$ cat config.mk
export PLATFORM = ihp-sg13g2
export DESIGN_NAME = uart_irq_sched
export DESIGN_NICKNAME = d
export VERILOG_FILES = /design/src/rtl/uart_irq_sched.sv
export SDC_FILE = /design/constraint.sdc
export NUM_CORES = 1
export LEC_CHECK = 0
export BUFFER_PORTS_ARGS = -buffer_cell sg13g2_buf_4
export CAP_MARGIN = 20
export CORE_ASPECT_RATIO = 1.25
export CORE_MARGIN = 20
export CORE_UTILIZATION = 40
export DETAILED_ROUTE_END_ITERATION = 10
export PLACE_DENSITY = 0.62
export SYNTH_ARGS = -nofsm -noshare
export SYNTH_HDL_FRONTEND = slang
export SYNTH_SLANG_ARGS = --single-unit
$ cat constraint.sdc
create_clock -name clk_i -period 3 [get_ports clk_i]
set_clock_uncertainty 0.05 [all_clocks]
set_input_delay 0 -clock clk_i [delete_from_list [all_inputs] [get_ports clk_i]]
set_output_delay 0 -clock clk_i [all_outputs]
set_load 0.01 [all_outputs]
$ cat src/rtl/uart_irq_sched.sv
// UART interrupt scheduler: latches per-source events, picks the highest
// priority pending source and holds the interrupt line until software
// acknowledges it, then waits a programmable holdoff before re-raising.
module uart_irq_sched #(
  parameter int NUM_SRC = 4,
  parameter int HOLD_W  = 8
) (
  input  logic               clk_i,
  input  logic               rst_n_i,
  input  logic [NUM_SRC-1:0] en_i,
  input  logic [NUM_SRC-1:0] src_i,
  input  logic [HOLD_W-1:0]  holdoff_i,
  input  logic               ack_i,
  output logic               irq_o,
  output logic [1:0]         id_o,
  output logic [NUM_SRC-1:0] pend_o,
  output logic [NUM_SRC-1:0] ovf_o
);

  typedef enum logic [1:0] {
    IDLE,
    ASSERT,
    HOLD
  } state_t;

  state_t              state_q;
  logic                irq_q;
  logic [1:0]          id_q;
  logic [HOLD_W-1:0]   cnt_q;
  logic [NUM_SRC-1:0]  src_q;
  logic [NUM_SRC-1:0]  pend_q, pend_d;
  logic [NUM_SRC-1:0]  ovf_q, ovf_d;
  logic [NUM_SRC-1:0]  rise;
  logic [NUM_SRC-1:0]  setVec;
  logic [NUM_SRC-1:0]  clrVec;
  logic [NUM_SRC-1:0]  ackMask;
  logic                ackHit;
  logic [1:0]          prioId;

  // Event detection and pending/overflow next-state; a set in the same
  // cycle as a clear keeps the pending bit but starts overflow fresh.
  always_comb begin
    rise    = src_i & ~src_q;
    setVec  = rise & en_i;
    ackHit  = (state_q == ASSERT) && ack_i;
    ackMask = ackHit ? (NUM_SRC'(1) << id_q) : '0;
    clrVec  = ackMask | ~en_i;
    pend_d  = setVec | (pend_q & ~clrVec);
    ovf_d   = (ovf_q | (setVec & pend_q)) & ~clrVec;
  end

  // Fixed priority encoder: lowest index wins.
  always_comb begin
    prioId = 2'd3;
    casez (pend_q)
      4'b???1: prioId = 2'd0;
      4'b??10: prioId = 2'd1;
      4'b?100: prioId = 2'd2;
      default: prioId = 2'd3;
    endcase
  end

  // Source history and sticky pending/overflow registers.
  always_ff @(posedge clk_i or negedge rst_n_i) begin
    if (!rst_n_i) begin
      src_q  <= '0;
      pend_q <= '0;
      ovf_q  <= '0;
    end else begin
      src_q  <= src_i;
      pend_q <= pend_d;
      ovf_q  <= ovf_d;
    end
  end

  // Serving FSM with registered irq/id; the served id stays frozen while asserted.
  always_ff @(posedge clk_i or negedge rst_n_i) begin
    if (!rst_n_i) begin
      state_q <= IDLE;
      irq_q   <= 1'b0;
      id_q    <= 2'd0;
      cnt_q   <= '0;
    end else begin
      case (state_q)
        IDLE: begin
          if (pend_q != '0) begin
            id_q    <= prioId;
            irq_q   <= 1'b1;
            state_q <= ASSERT;
          end
        end
        ASSERT: begin
          if (ack_i) begin
            irq_q <= 1'b0;
            if (holdoff_i == '0) begin
              state_q <= IDLE;
            end else begin
              cnt_q   <= holdoff_i;
              state_q <= HOLD;
            end
          end else if (!en_i[id_q]) begin
            irq_q   <= 1'b0;
            state_q <= IDLE;
          end
        end
        HOLD: begin
          irq_q <= 1'b0;
          if (cnt_q == HOLD_W'(1)) begin
            state_q <= IDLE;
          end else begin
            cnt_q <= cnt_q - HOLD_W'(1);
          end
        end
        default: begin
          irq_q   <= 1'b0;
          state_q <= IDLE;
        end
      endcase
    end
  end

  assign irq_o  = irq_q;
  assign id_o   = id_q;
  assign pend_o = pend_q;
  assign ovf_o  = ovf_q;

endmodule

==> summary.md, run 1 <==
| Metric | Value |
|---|---|
| Status | `complete, no violations` |
| Area share of xor/xnor cells in the synthesized design | `0` |
| Core area | `5260 µm²` |
| Share of cells above drive strength 1 | `0.226` |
| Drt wl/cell | `25.2 µm` |
| Fill count | `299` |
| Rows | `21` |
| CP delay by family, top | `buffers and inverters` |
| Buffer depth of the longest clock path | `2` |
| Compound-cell area share of the yosys netlist | `0.194` |
| Max-cap violations | `0` |
| Tightest Pin Transition | `232 ps` |
| P&R area growth vs syn | `35.2%` |
| Drt total wl | `4690 µm` |
| Mapped cell area | `2220 µm²` |
| Max Fclk | `813 MHz` |
| Leak | `160 nW` |
| Die Ht | `123 µm` |
| Post-synthesis mux area share | `0.0253` |
| Vias per cell | `6.08` |
| RSZ-0062 raised after global routing | `false` |
| DRC violation total after the first TritonRoute iteration | `61` |
| Largest family of logic cells by synthesized area | `compound AO/OA/AOI/OAI gates` |
| Later-pin clock latency in the skew report | `190 ps` |
| Clock Sinks | `25` |
| Clock transition at path regs | `50 ps` |
| Clk network pwr share | `0.128` |
| CTS tree | `done` |
| Die Span X | `107 µm` |
| Final cycle utilization of the critical path | `0.410` |
| GR Overflow Total | `0` |
| Pin count of the biggest net entering global routing | `9` |
| Netlist cell types | `28` |
| Crit path cell chain | `nor2b_2 > buf_1 > a21oi_2 > buf_1 > o21ai_1 > o21ai_1` |
| Hold WS | `13.5 ps` |
| # Taps | `0` |
| Max-fanout violation count | `0` |
| Final hold vios | `0` |
| Syn Area/Cell | `17.2 µm²` |
| CP bufs+invs | `2` |
| Die footprint | `13200 µm²` |
| Via count | `1130` |
| CP max FO | `8` |
| VDD IR-drop max | `0.00410 V` |
| Crit start category | `flop` |
| CTS buffer count | `5` |
| Final ANT Viol Nets | `0` |
| Setup TNS | `0 ps` |
| P_sw | `0.288 mW` |
| Min-Delay Path Class | `in2reg` |
| H-tree lvl count | `2` |
| Diode count | `0` |
| Estimated wirelength of the detail-placed design | `3700 µm` |
| Post-synthesis instance total | `129` |
| Post-Place Cells | `162` |
| First-pass GRT wire length | `7440 µm` |
| CP Data Required Time | `3020 ps` |
| Sequential share of the synthesized area | `0.551` |
| Placer Congestion | `0.532` |
| Setup CP Type | `reg2reg` |
| Relative slew slack | `0.908` |
| Synth Warn # | `1` |
| # DRC | `0` |
| Comb pwr share | `0.273` |
| Reg2reg start | `state_q[1]$_DFFE_PN0P_` |
| Cell area after layout | `3010 µm²` |
| Initial Utilization | `0.423` |
| Hold path startpoint | `en_i[0]` |
| Clk root buf | `buf_4` |
| Vias in the first global route | `1156` |
| WP data arrival | `1250 ps` |
| Synth Register Bits | `25` |
| Min cycle time layout | `1230 ps` |
| IO buf count | `29` |
| Slowest-stage cell, CP | `dfrbpq_1` |
| Setup-failing EPs final | `0` |
| Final net count | `204` |
| Utilization after layout | `0.572` |
| Crit path largest cell delay | `240 ps` |
| Drt first pass iters | `4` |
| Synthesized net count | `148` |
| Pint | `0.775 mW` |
| Switching portion of total power | `0.271` |
| Worst Setup SP | `state_q[1]$_DFFE_PN0P_` |
| Post-synthesis simple-gate area fraction | `0.176` |
| Power Dens Cells | `353 nW/µm²` |
| Tot GR Track Use | `0.0521` |
| # IOs | `30` |
| Fin. max-slew vios | `0` |
| Antenna violations before repair | `0` |
| Cell Area, Placed | `2660 µm²` |
| Final Non-Filler Cells | `186` |
| Setup crit end kind | `flop` |
| Sequential power share | `0.599` |
==> synthesized netlist by cell type, drive strengths merged <==
| cell | count | area, µm² |
|---|---|---|
| buf | 2 | 30.8 |
| nand2 | 8 | 58.1 |
| nand4 | 1 | 10.9 |
| mux4 | 1 | 38.1 |
| nor2 | 6 | 47.2 |
| nor2b | 5 | 49.0 |
| or4 | 1 | 14.5 |
| nor3 | 4 | 43.5 |
| nand3b | 5 | 63.5 |
| inv | 16 | 88.9 |
| a221oi | 2 | 29.0 |
| nand2b | 3 | 27.2 |
| mux2 | 1 | 18.1 |
| a22oi | 3 | 32.5 |
| a21o | 1 | 12.7 |
| dfrbpq | 25 | 1220 |
| and2 | 3 | 27.2 |
| o21ai | 23 | 209 |
| nor4 | 3 | 32.7 |
| nand3 | 1 | 9.07 |
| or2 | 1 | 9.07 |
| a21oi | 14 | 149 |
==> power by group through the flow <==
| stage | Combinational [mW] | Clock [mW] | Sequential, mW |
|---|---|---|---|
| 2_1_floorplan | 0.191 | 0 | 0.628 |
| 3_3_place_gp | 0.270 | 0 | 0.643 |
| 3_5_place_dp | 0.276 | 0 | 0.643 |
| 4_1_cts | 0.290 | 0.141 | 0.638 |
| 5_1_grt | 0.322 | 0.153 | 0.646 |
| 6_report | 0.290 | 0.136 | 0.637 |
==> cell families after synthesis <==
kind of cell,Yosys count
AO/OA/AOI/OAI,43
AND/OR/NAND/NOR,41
flip-flops,25
buffers and inverters,18
multiplexers,2
==> timing repair <==
| item | in CTS | in global routing |
|---|---|---|
| endpoints found under the hold margin | 26 | 0 |
| resized for setup | 0 | 0 |
| endpoints found under the setup margin | 0 | 0 |
| hold buffers | 16 | 0 |
| setup buffers | 0 | 0 |
==> per-layer routing <==
metal   GRT usage  vias to the layer above  wire (µm)
Metal3     0.0739                       31       1860
Metal4          0                        0        195
Metal2      0.141                      509       2640
Metal1          -                      590          -
Metal5          0                        -          0
==> placed cells by master (no fill, tap or decap), types with 2 or more instances in the layout <==
cell type      synthesis  layout
a21oi_1               10      10
a21oi_2                4       4
a221oi_1               2       2
a22oi_1                3       3
and2_1                 3       3
buf_1                  1       6
buf_4                  0      34
dfrbpq_1              25      25
dlygate4sd3_1          0      16
inv_1                 15      18
nand2_1                8       8
nand2b_1               3       3
nand3b_1               5       5
nor2_1                 5       5
nor2b_1                4       4
nor3_1                 3       3
nor4_1                 3       3
o21ai_1               23      23
==> cell type report <==
cell class	instances	area, µm²	area share
repair buffers	51	726	0.241
clock inverters	3	16.3	0.00543
multi-input cells	86	880	0.293
clock buffers	5	72.6	0.0241
inverters	16	88.9	0.0296
flip-flops and latches	25	1220	0.407
==> final timing paths <==
kind | to | slack, ps | cells past startpoint
min in group asynchronous | ovf_o[1]$_DFF_PN0_ | 330 | 2
worst max-delay path | cnt_q[6]$_DFFE_PN0P_ | 1770 | 6
max in group asynchronous | pend_o[0]$_DFF_PN0_ | 2090 | 4
worst max register to register | cnt_q[6]$_DFFE_PN0P_ | 1770 | 6
worst min register to register | ovf_o[0]$_DFF_PN0_ | 250 | 2
worst min-delay path | ovf_o[0]$_DFF_PN0_ | 10 | 4
==> state kept, by name, indices dropped and copies added, names as in the netlist <==
name     count
state_q      2
id_o         2
cnt_q        8
src_q        4
irq_o        1
pend_o       4
ovf_o        4
==> per-stage QoR <==
stage | power [mW] | setup slack (ps)
6_report | 1.06 | 1770
3_5_place_dp | 0.919 | 1790
4_1_cts | 1.07 | 1770
2_1_floorplan | 0.820 | 2040
3_3_place_gp | 0.913 | 1850
5_1_grt | 1.12 | 1690
==> worst min-delay path, stage by stage <==
cell     delay (ps)
buf_4            60
inv_1            50
a21oi_1          50
nor2b_1          70
(Power assumes the default switching activity.)
==> run 2: changes to the inputs <==
--- a/config.mk
+++ b/config.mk
@@ -5,13 +5,14 @@
 export SDC_FILE = /design/constraint.sdc
 export NUM_CORES = 1
 export LEC_CHECK = 0
+export ABC_AREA = 1
 export BUFFER_PORTS_ARGS = -buffer_cell sg13g2_buf_4
 export CAP_MARGIN = 20
 export CORE_ASPECT_RATIO = 1.25
 export CORE_MARGIN = 20
 export CORE_UTILIZATION = 40
 export DETAILED_ROUTE_END_ITERATION = 10
-export PLACE_DENSITY = 0.62
+export PLACE_DENSITY = 0.61
 export SYNTH_ARGS = -nofsm -noshare
 export SYNTH_HDL_FRONTEND = slang
 export SYNTH_SLANG_ARGS = --single-unit
==> constraint.sdc (replaced) <==
create_clock -name clk_i -period 1.2 [get_ports clk_i]
set_clock_uncertainty 0.05 [all_clocks]
set_input_delay 0 -clock clk_i [delete_from_list [all_inputs] [get_ports clk_i]]
set_output_delay 0 -clock clk_i [all_outputs]
set_load 0.01 [all_outputs]
==> run 2 against run 1 <==
Compared with the run above: power rose to 2.6 times the previous value; combinational power rose to 2.9 times the previous value; synthesized cell count up 36%; setup slack worse by 1600 ps; global-route usage down 0.066 points; fmax up 21%; routed wire length down 0.47%; area after synthesis up 9.6%; largest cell class unchanged; highest routed layer unchanged.
==> summary.md, run 2 <==
| Metric | Value |
|---|---|
| Pin count of the biggest net entering global routing | `9` |
| Cell area after layout | `3160 µm²` |
| IO buf count | `29` |
| CP delay by family, top | `simple AND/OR/NAND/NOR gates` |
| Post-Place Cells | `211` |
| GR Overflow Total | `0` |
| Crit path largest cell delay | `210 ps` |
| Final ANT Viol Nets | `0` |
| Hold WS | `29.7 ps` |
| Top reg by flops | `cnt_q` |
| Top Layer Used | `Metal4` |
| Most common cell after layout, fill and taps aside | `nand2_1` |
| VDD IR-drop max | `0.0135 V` |
| Tot GR Track Use | `0.0514` |
| Clock transition at path regs | `50 ps` |
| Largest area contributor in the netlist | `dfrbpq_1` |
| Most frequent cells in the layout | `nand2_1 (48), buf_4 (34), inv_1 (29)` |
| Drt first pass iters | `4` |
| Crit path top cell by count | `nand2_1` |
| CP max FO | `8` |
| Power Dens Cells | `879 nW/µm²` |
| Max-cap violations | `0` |
| Max-fanout violation count | `0` |
| Routed wire length on Metal3 | `1860 µm` |
| Core area | `5790 µm²` |
| DRC violation total after the first TritonRoute iteration | `103` |
| Sequential share of the synthesized area | `0.502` |
| Max Fclk | `982 MHz` |
| Post-synthesis instance total | `176` |
| CTS tree | `done` |
| Cell Area, Placed | `2890 µm²` |
| Crit start category | `flop` |
| Resized cells post-CTS | `0` |
| Utilization after layout | `0.545` |
| Setup-failing EPs final | `0` |
| Fin. max-slew vios | `0` |
| Top cell type's share of synthesized area | `0.502` |
| Syn Area/Cell | `13.9 µm²` |
| Drt wl/cell | `20.3 µm` |
| Clock Sinks | `25` |
| Synth Register Bits | `25` |
| Hold path cells | `5` |
| Final WS setup | `182 ps` |
| CP Data Required Time | `1230 ps` |
| Die Ht | `127 µm` |
| Final net count | `248` |
| Synth top area cells | `dfrbpq_1 (50%), nand2_1 (14%), inv_1 (5.8%)` |
| Metal4 wire len | `115 µm` |
| Cells on worst reg2reg path | `9` |
| H-tree lvl count | `2` |
| RSZ-0062 raised after global routing | `false` |
| Estimated wirelength of the detail-placed design | `3750 µm` |
| Setup CP Type | `reg2reg` |
| WL Metal2 | `2700 µm` |
| Relative slew slack | `0.911` |
| # DRC | `0` |
| Drt total wl | `4670 µm` |
| Tightest Pin Transition | `223 ps` |
| Die footprint | `14000 µm²` |
| Most instantiated cells after synthesis | `nand2_1 (48), inv_1 (26), dfrbpq_1 (25)` |
| Slowest-stage cell, CP | `dfrbpq_1` |
| Top-count cell post-synth | `nand2_1` |
| Vias in the first global route | `1243` |
| Final Non-Filler Cells | `230` |
| Crit path cell chain | `inv_1 > nand2_1 > nor2_1 > nand2_1 > nand2_2 > nand2_2 > buf_1 > nand2_1 > nand2_1` |
| Later-pin clock latency in the skew report | `200 ps` |
| WP data arrival | `1050 ps` |
| Rows | `22` |
| # IOs | `30` |
| Setup crit end kind | `flop` |
| Final cycle utilization of the critical path | `0.849` |
| Synthesized net count | `195` |
| WP depth | `9` |
| P&R area growth vs syn | `29.4%` |
| First-pass GRT wire length | `7830 µm` |
| Place WS | `200 ps` |
| Via count | `1199` |
| Min cycle time layout | `1020 ps` |
| Setup TNS | `0 ps` |
| Antenna violations before repair | `0` |
| Dominant synthesized flop cell | `dfrbpq_1` |
| Mapped cell area | `2440 µm²` |
| Die Span X | `110 µm` |
| Status | `complete, no violations` |
| Synth Warn # | `1` |
| Clk root buf | `buf_4` |
| Min-Delay Path Class | `in2reg` |
| Final Power | `2.77 mW` |
| CTS buffer count | `5` |
| Placer Congestion | `0.510` |
| Initial Utilization | `0.421` |
| CP bufs+invs | `2` |
| # Taps | `0` |
| Share of cells above drive strength 1 | `0.200` |
| Max reg flops | `8` |
| Buffer depth of the longest clock path | `2` |
| Final hold vios | `0` |
| Vias per cell | `5.21` |
| Leak | `184 nW` |
| Diode count | `0` |
| Netlist cell types | `18` |
run 2: cell count changes in the layout (fill, tap and decap cells not counted), moves of 2 or more:
cell,before,now
nand2_1,8,48
nor2_1,5,19
inv_1,18,29
o21ai_1,23,12
nand3_1,1,8
dlygate4sd3_1,16,11
a21oi_2,4,0
nand2_2,0,4
a22oi_1,3,0
and2_1,3,0
nor2_2,1,4
nor4_1,3,0
a221oi_1,2,0
inv_4,0,2
run 2: path summary, 6_finish.rpt:
kind	start	to	slack [ps]
hold / removal	holdoff_i[5]	cnt_q[5]$_DFFE_PN0P_	30
min in group asynchronous	rst_n_i	cnt_q[4]$_DFFE_PN0P_	340
setup reg to reg	cnt_q[3]$_DFFE_PN0P_	cnt_q[2]$_DFFE_PN0P_	180
setup / recovery	cnt_q[3]$_DFFE_PN0P_	cnt_q[2]$_DFFE_PN0P_	180
max in group asynchronous	rst_n_i	ovf_o[1]$_DFF_PN0_	470
hold reg to reg	ovf_o[1]$_DFF_PN0_	ovf_o[1]$_DFF_PN0_	240
run 2: worst min-delay path, cell delays in order:
cell	delay (ps)
buf_4	60
inv_1	40
nand2_1	50
nand3_1	40
nand2_1	40
run 2: report_power, final:
group | total (mW) | switching (mW) | internal [mW]
Sequential | 1.58 | 0.139 | 1.44
Combinational | 0.850 | 0.478 | 0.372
Clock | 0.343 | 0.181 | 0.162
Total | 2.77 | 0.798 | 1.97
run 2: layer usage:
layer	GRT usage	up-vias
Metal4	0	0
Metal5	0	-
Metal3	0.0750	17
Metal1	-	674
Metal2	0.140	508
run 2: repair_timing:
action,in CTS,in global routing
setup buffers,0,0
hold buffers,11,0
hold endpoints to repair,19,0
endpoints found under the setup margin,0,0
run 2: layout make-up:
cell class                 count  area, µm²
clock buffer                   5       72.6
clock inverter                 3       16.3
fill                         330       2630
inverter                      30        178
multi-input combinational    120       1010
sequential                    25       1220
timing repair buffer          47        651
run 2: cell families (layout without fill, tap and decap cells):
family | after synthesis | count (layout) | share of synthesized area
simple gates | 95 | 95 | 0.315
buf+inv | 31 | 85 | 0.0826
flops | 25 | 25 | 0.502
mux | 1 | 1 | 0.00744
compound gates | 24 | 24 | 0.0923
==> run 3: changes to the inputs <==
--- a/config.mk
+++ b/config.mk
@@ -5,14 +5,14 @@
 export SDC_FILE = /design/constraint.sdc
 export NUM_CORES = 1
 export LEC_CHECK = 0
-export ABC_AREA = 1
+export ABC_AREA = 0
 export BUFFER_PORTS_ARGS = -buffer_cell sg13g2_buf_4
 export CAP_MARGIN = 20
 export CORE_ASPECT_RATIO = 1.25
 export CORE_MARGIN = 20
 export CORE_UTILIZATION = 40
 export DETAILED_ROUTE_END_ITERATION = 10
-export PLACE_DENSITY = 0.61
+export PLACE_DENSITY = 0.64
 export SYNTH_ARGS = -nofsm -noshare
 export SYNTH_HDL_FRONTEND = slang
 export SYNTH_SLANG_ARGS = --single-unit
==> constraint.sdc (replaced) <==
create_clock -name clk_i -period 0.9 [get_ports clk_i]
set_clock_uncertainty 0.05 [all_clocks]
set_input_delay 0 -clock clk_i [delete_from_list [all_inputs] [get_ports clk_i]]
set_output_delay 0 -clock clk_i [all_outputs]
set_load 0.01 [all_outputs]
==> run 3 against run 2 <==
Compared with the run above: the flow now finishes with violations (setup timing); design area increased by 9.2%; non-clock buffer count increased by 44; worst hold slack got worse by 24 ps; core utilization increased by 11 points; global-route usage increased by 0.45 points; first-iteration DRC count decreased by 42%; die area decreased by 5.8%; critical path depth decreased by 3; combinational power increased by 79%; register-to-register slack got worse by 320 ps; clock power increased by 31%; critical path type unchanged; highest routed layer unchanged.
==> summary.md, run 3 (synthesized netlist as in run 1, its figures left out) <==
| Metric | Value |
|---|---|
| Status | `finished with violations` |
| Failing checks | `setup timing` |
| Max reg flops | `8` |
| Place WS | `-150 ps` |
| First-pass GRT wire length | `8020 µm` |
| VDD IR-drop max | `0.0120 V` |
| Drt wl/cell | `22.4 µm` |
| Die footprint | `13200 µm²` |
| Diode count | `0` |
| Final ANT Viol Nets | `0` |
| Fin. max-slew vios | `0` |
| Buffer depth of the longest clock path | `2` |
| Setup TNS | `-1150 ps` |
| Min cycle time layout | `1030 ps` |
| CP Data Required Time | `920 ps` |
| Most common cell after layout, fill and taps aside | `buf_4` |
| Clock Sinks | `25` |
| Crit start category | `flop` |
| Global-route Metal3 utilization | `0.0770` |
| Tightest Pin Transition | `266 ps` |
| CTS tree | `done` |
| CTS buffer count | `5` |
| Final Non-Filler Cells | `226` |
| Max-cap violations | `0` |
| Post-Place Cells | `191` |
| Die Ht | `123 µm` |
| Share of cells above drive strength 1 | `0.305` |
| CP bufs+invs | `1` |
| Final hold vios | `0` |
| Clk root buf | `buf_4` |
| Utilization after layout | `0.655` |
| GR Overflow Total | `0` |
| Power Dens Cells | `1180 nW/µm²` |
| Setup-failing EPs final | `17` |
| Slowest-stage cell, CP | `dfrbpq_2` |
| Max-fanout violation count | `0` |
| Final WS setup | `-134 ps` |
| Final cycle utilization of the critical path | `1.15` |
| Clock transition at path regs | `50 ps` |
| Estimated wirelength of the detail-placed design | `3850 µm` |
| Leak | `142 nW` |
| Drt total wl | `5050 µm` |
| Placer Congestion | `0.495` |
| Initial Utilization | `0.423` |
| # Taps | `0` |
| Antenna violations before repair | `0` |
| Metal2 usage | `0.154` |
| Relative slew slack | `0.894` |
| IO buf count | `29` |
| Crit path cell chain | `nor3_2 > nand4_1 > a21oi_2 > buf_2 > o21ai_1 > o21ai_1` |
| Pin count of the biggest net entering global routing | `9` |
| Vias per cell | `5.46` |
| Final net count | `244` |
| CP max FO | `4` |
| Fill count | `266` |
| Tot GR Track Use | `0.0559` |
| Later-pin clock latency in the skew report | `200 ps` |
| Max Fclk | `968 MHz` |
| RSZ-0062 raised after global routing | `true` |
| # IOs | `30` |
| Vias in the first global route | `1253` |
| Hold WS | `5.92 ps` |
| Rows | `21` |
| P&R area growth vs syn | `54.9%` |
| Top reg by flops | `cnt_q` |
| Most frequent cells in the layout | `buf_4 (36), buf_1 (33), o21ai_1 (23)` |
| # DRC | `0` |
| Via count | `1234` |
| WP data arrival | `1050 ps` |
| Core area | `5260 µm²` |
| Drt first pass iters | `4` |
| Setup CP Type | `reg2reg` |
| H-tree lvl count | `2` |
| Crit path top cell by count | `o21ai_1` |
| Metal4 Usage GRT | `0` |
| Most used routing layer | `Metal2` |
| DRC violation total after the first TritonRoute iteration | `60` |
| Setup crit end kind | `flop` |
| CP delay by family, top | `simple AND/OR/NAND/NOR gates` |
| Die Span X | `107 µm` |
| Min-Delay Path Class | `in2reg` |
| Crit path largest cell delay | `190 ps` |
run 3: changes by cell type in the layout (fill, tap and decap cells not counted), moves of 4 or more:
cell / delta
nand2_1: -44
buf_1: +26
nor2_1: -16
inv_1: -12
o21ai_1: +11
nand3_1: -7
buf_2: +6
dfrbpq_1: -6
dfrbpq_2: +6
dlygate4sd3_1: +6
a21oi_2: +5
buf_8: +4
run 3: worst paths after layout:
kind	from	end	slack (ps)	cells past startpoint
setup / recovery	cnt_q[3]$_DFFE_PN0P_	cnt_q[6]$_DFFE_PN0P_	-130	6
hold / removal	holdoff_i[3]	cnt_q[3]$_DFFE_PN0P_	6	4
setup reg to reg	cnt_q[3]$_DFFE_PN0P_	cnt_q[6]$_DFFE_PN0P_	-130	6
hold reg to reg	ovf_o[0]$_DFF_PN0_	ovf_o[0]$_DFF_PN0_	240	2
max in group asynchronous	rst_n_i	src_q[3]$_DFF_PN0_	150	3
min in group asynchronous	rst_n_i	cnt_q[4]$_DFFE_PN0P_	320	2
run 3: final cells by class:
class,instances,area [µm²],area share
flip-flops and latches,25,1240,0.359
repair buffers,91,1120,0.324
multi-input cells,86,914,0.265
inverters,16,90.7,0.0263
clock buffers,5,72.6,0.0211
clock inverters,3,16.3,0.00474
run 3: power by group:
| group | switching (mW) | internal (mW) | total (mW) |
|---|---|---|---|
| logic | 0.710 | 0.812 | 1.52 |
| registers | 0.154 | 1.93 | 2.08 |
| clock network | 0.236 | 0.215 | 0.451 |
| total | 1.10 | 2.95 | 4.05 |
run 3: metal layers:
| metal | routed length, µm | vias up |
|---|---|---|
| Metal5 | 0 | - |
| Metal3 | 1970 | 21 |
| Metal2 | 2960 | 542 |
| Metal4 | 122 | 0 |
| Metal1 | - | 671 |
run 3: worst min-delay path: cells and delay by family:
family                 cells  cell delay [ps]
AND/OR/NAND/NOR            2              110
buffers and inverters      1               60
AO/OA/AOI/OAI              1               50
run 3: through the flow:
stage	power (mW)	cell area, µm²
after floorplan	2.76	2240
after global placement	3.30	2920
after detailed placement	3.33	2920
after CTS	3.91	3350
after global routing	4.28	3450
final	4.05	3450
run 3: timing repair:
item | in CTS | in global routing
hold endpoints to repair | 23 | 0
setup endpoints to repair | 15 | 20
setup buffers | 4 | 6
hold buffers | 17 | 0
pin swaps | 13 | 11
resized for setup | 8 | 10
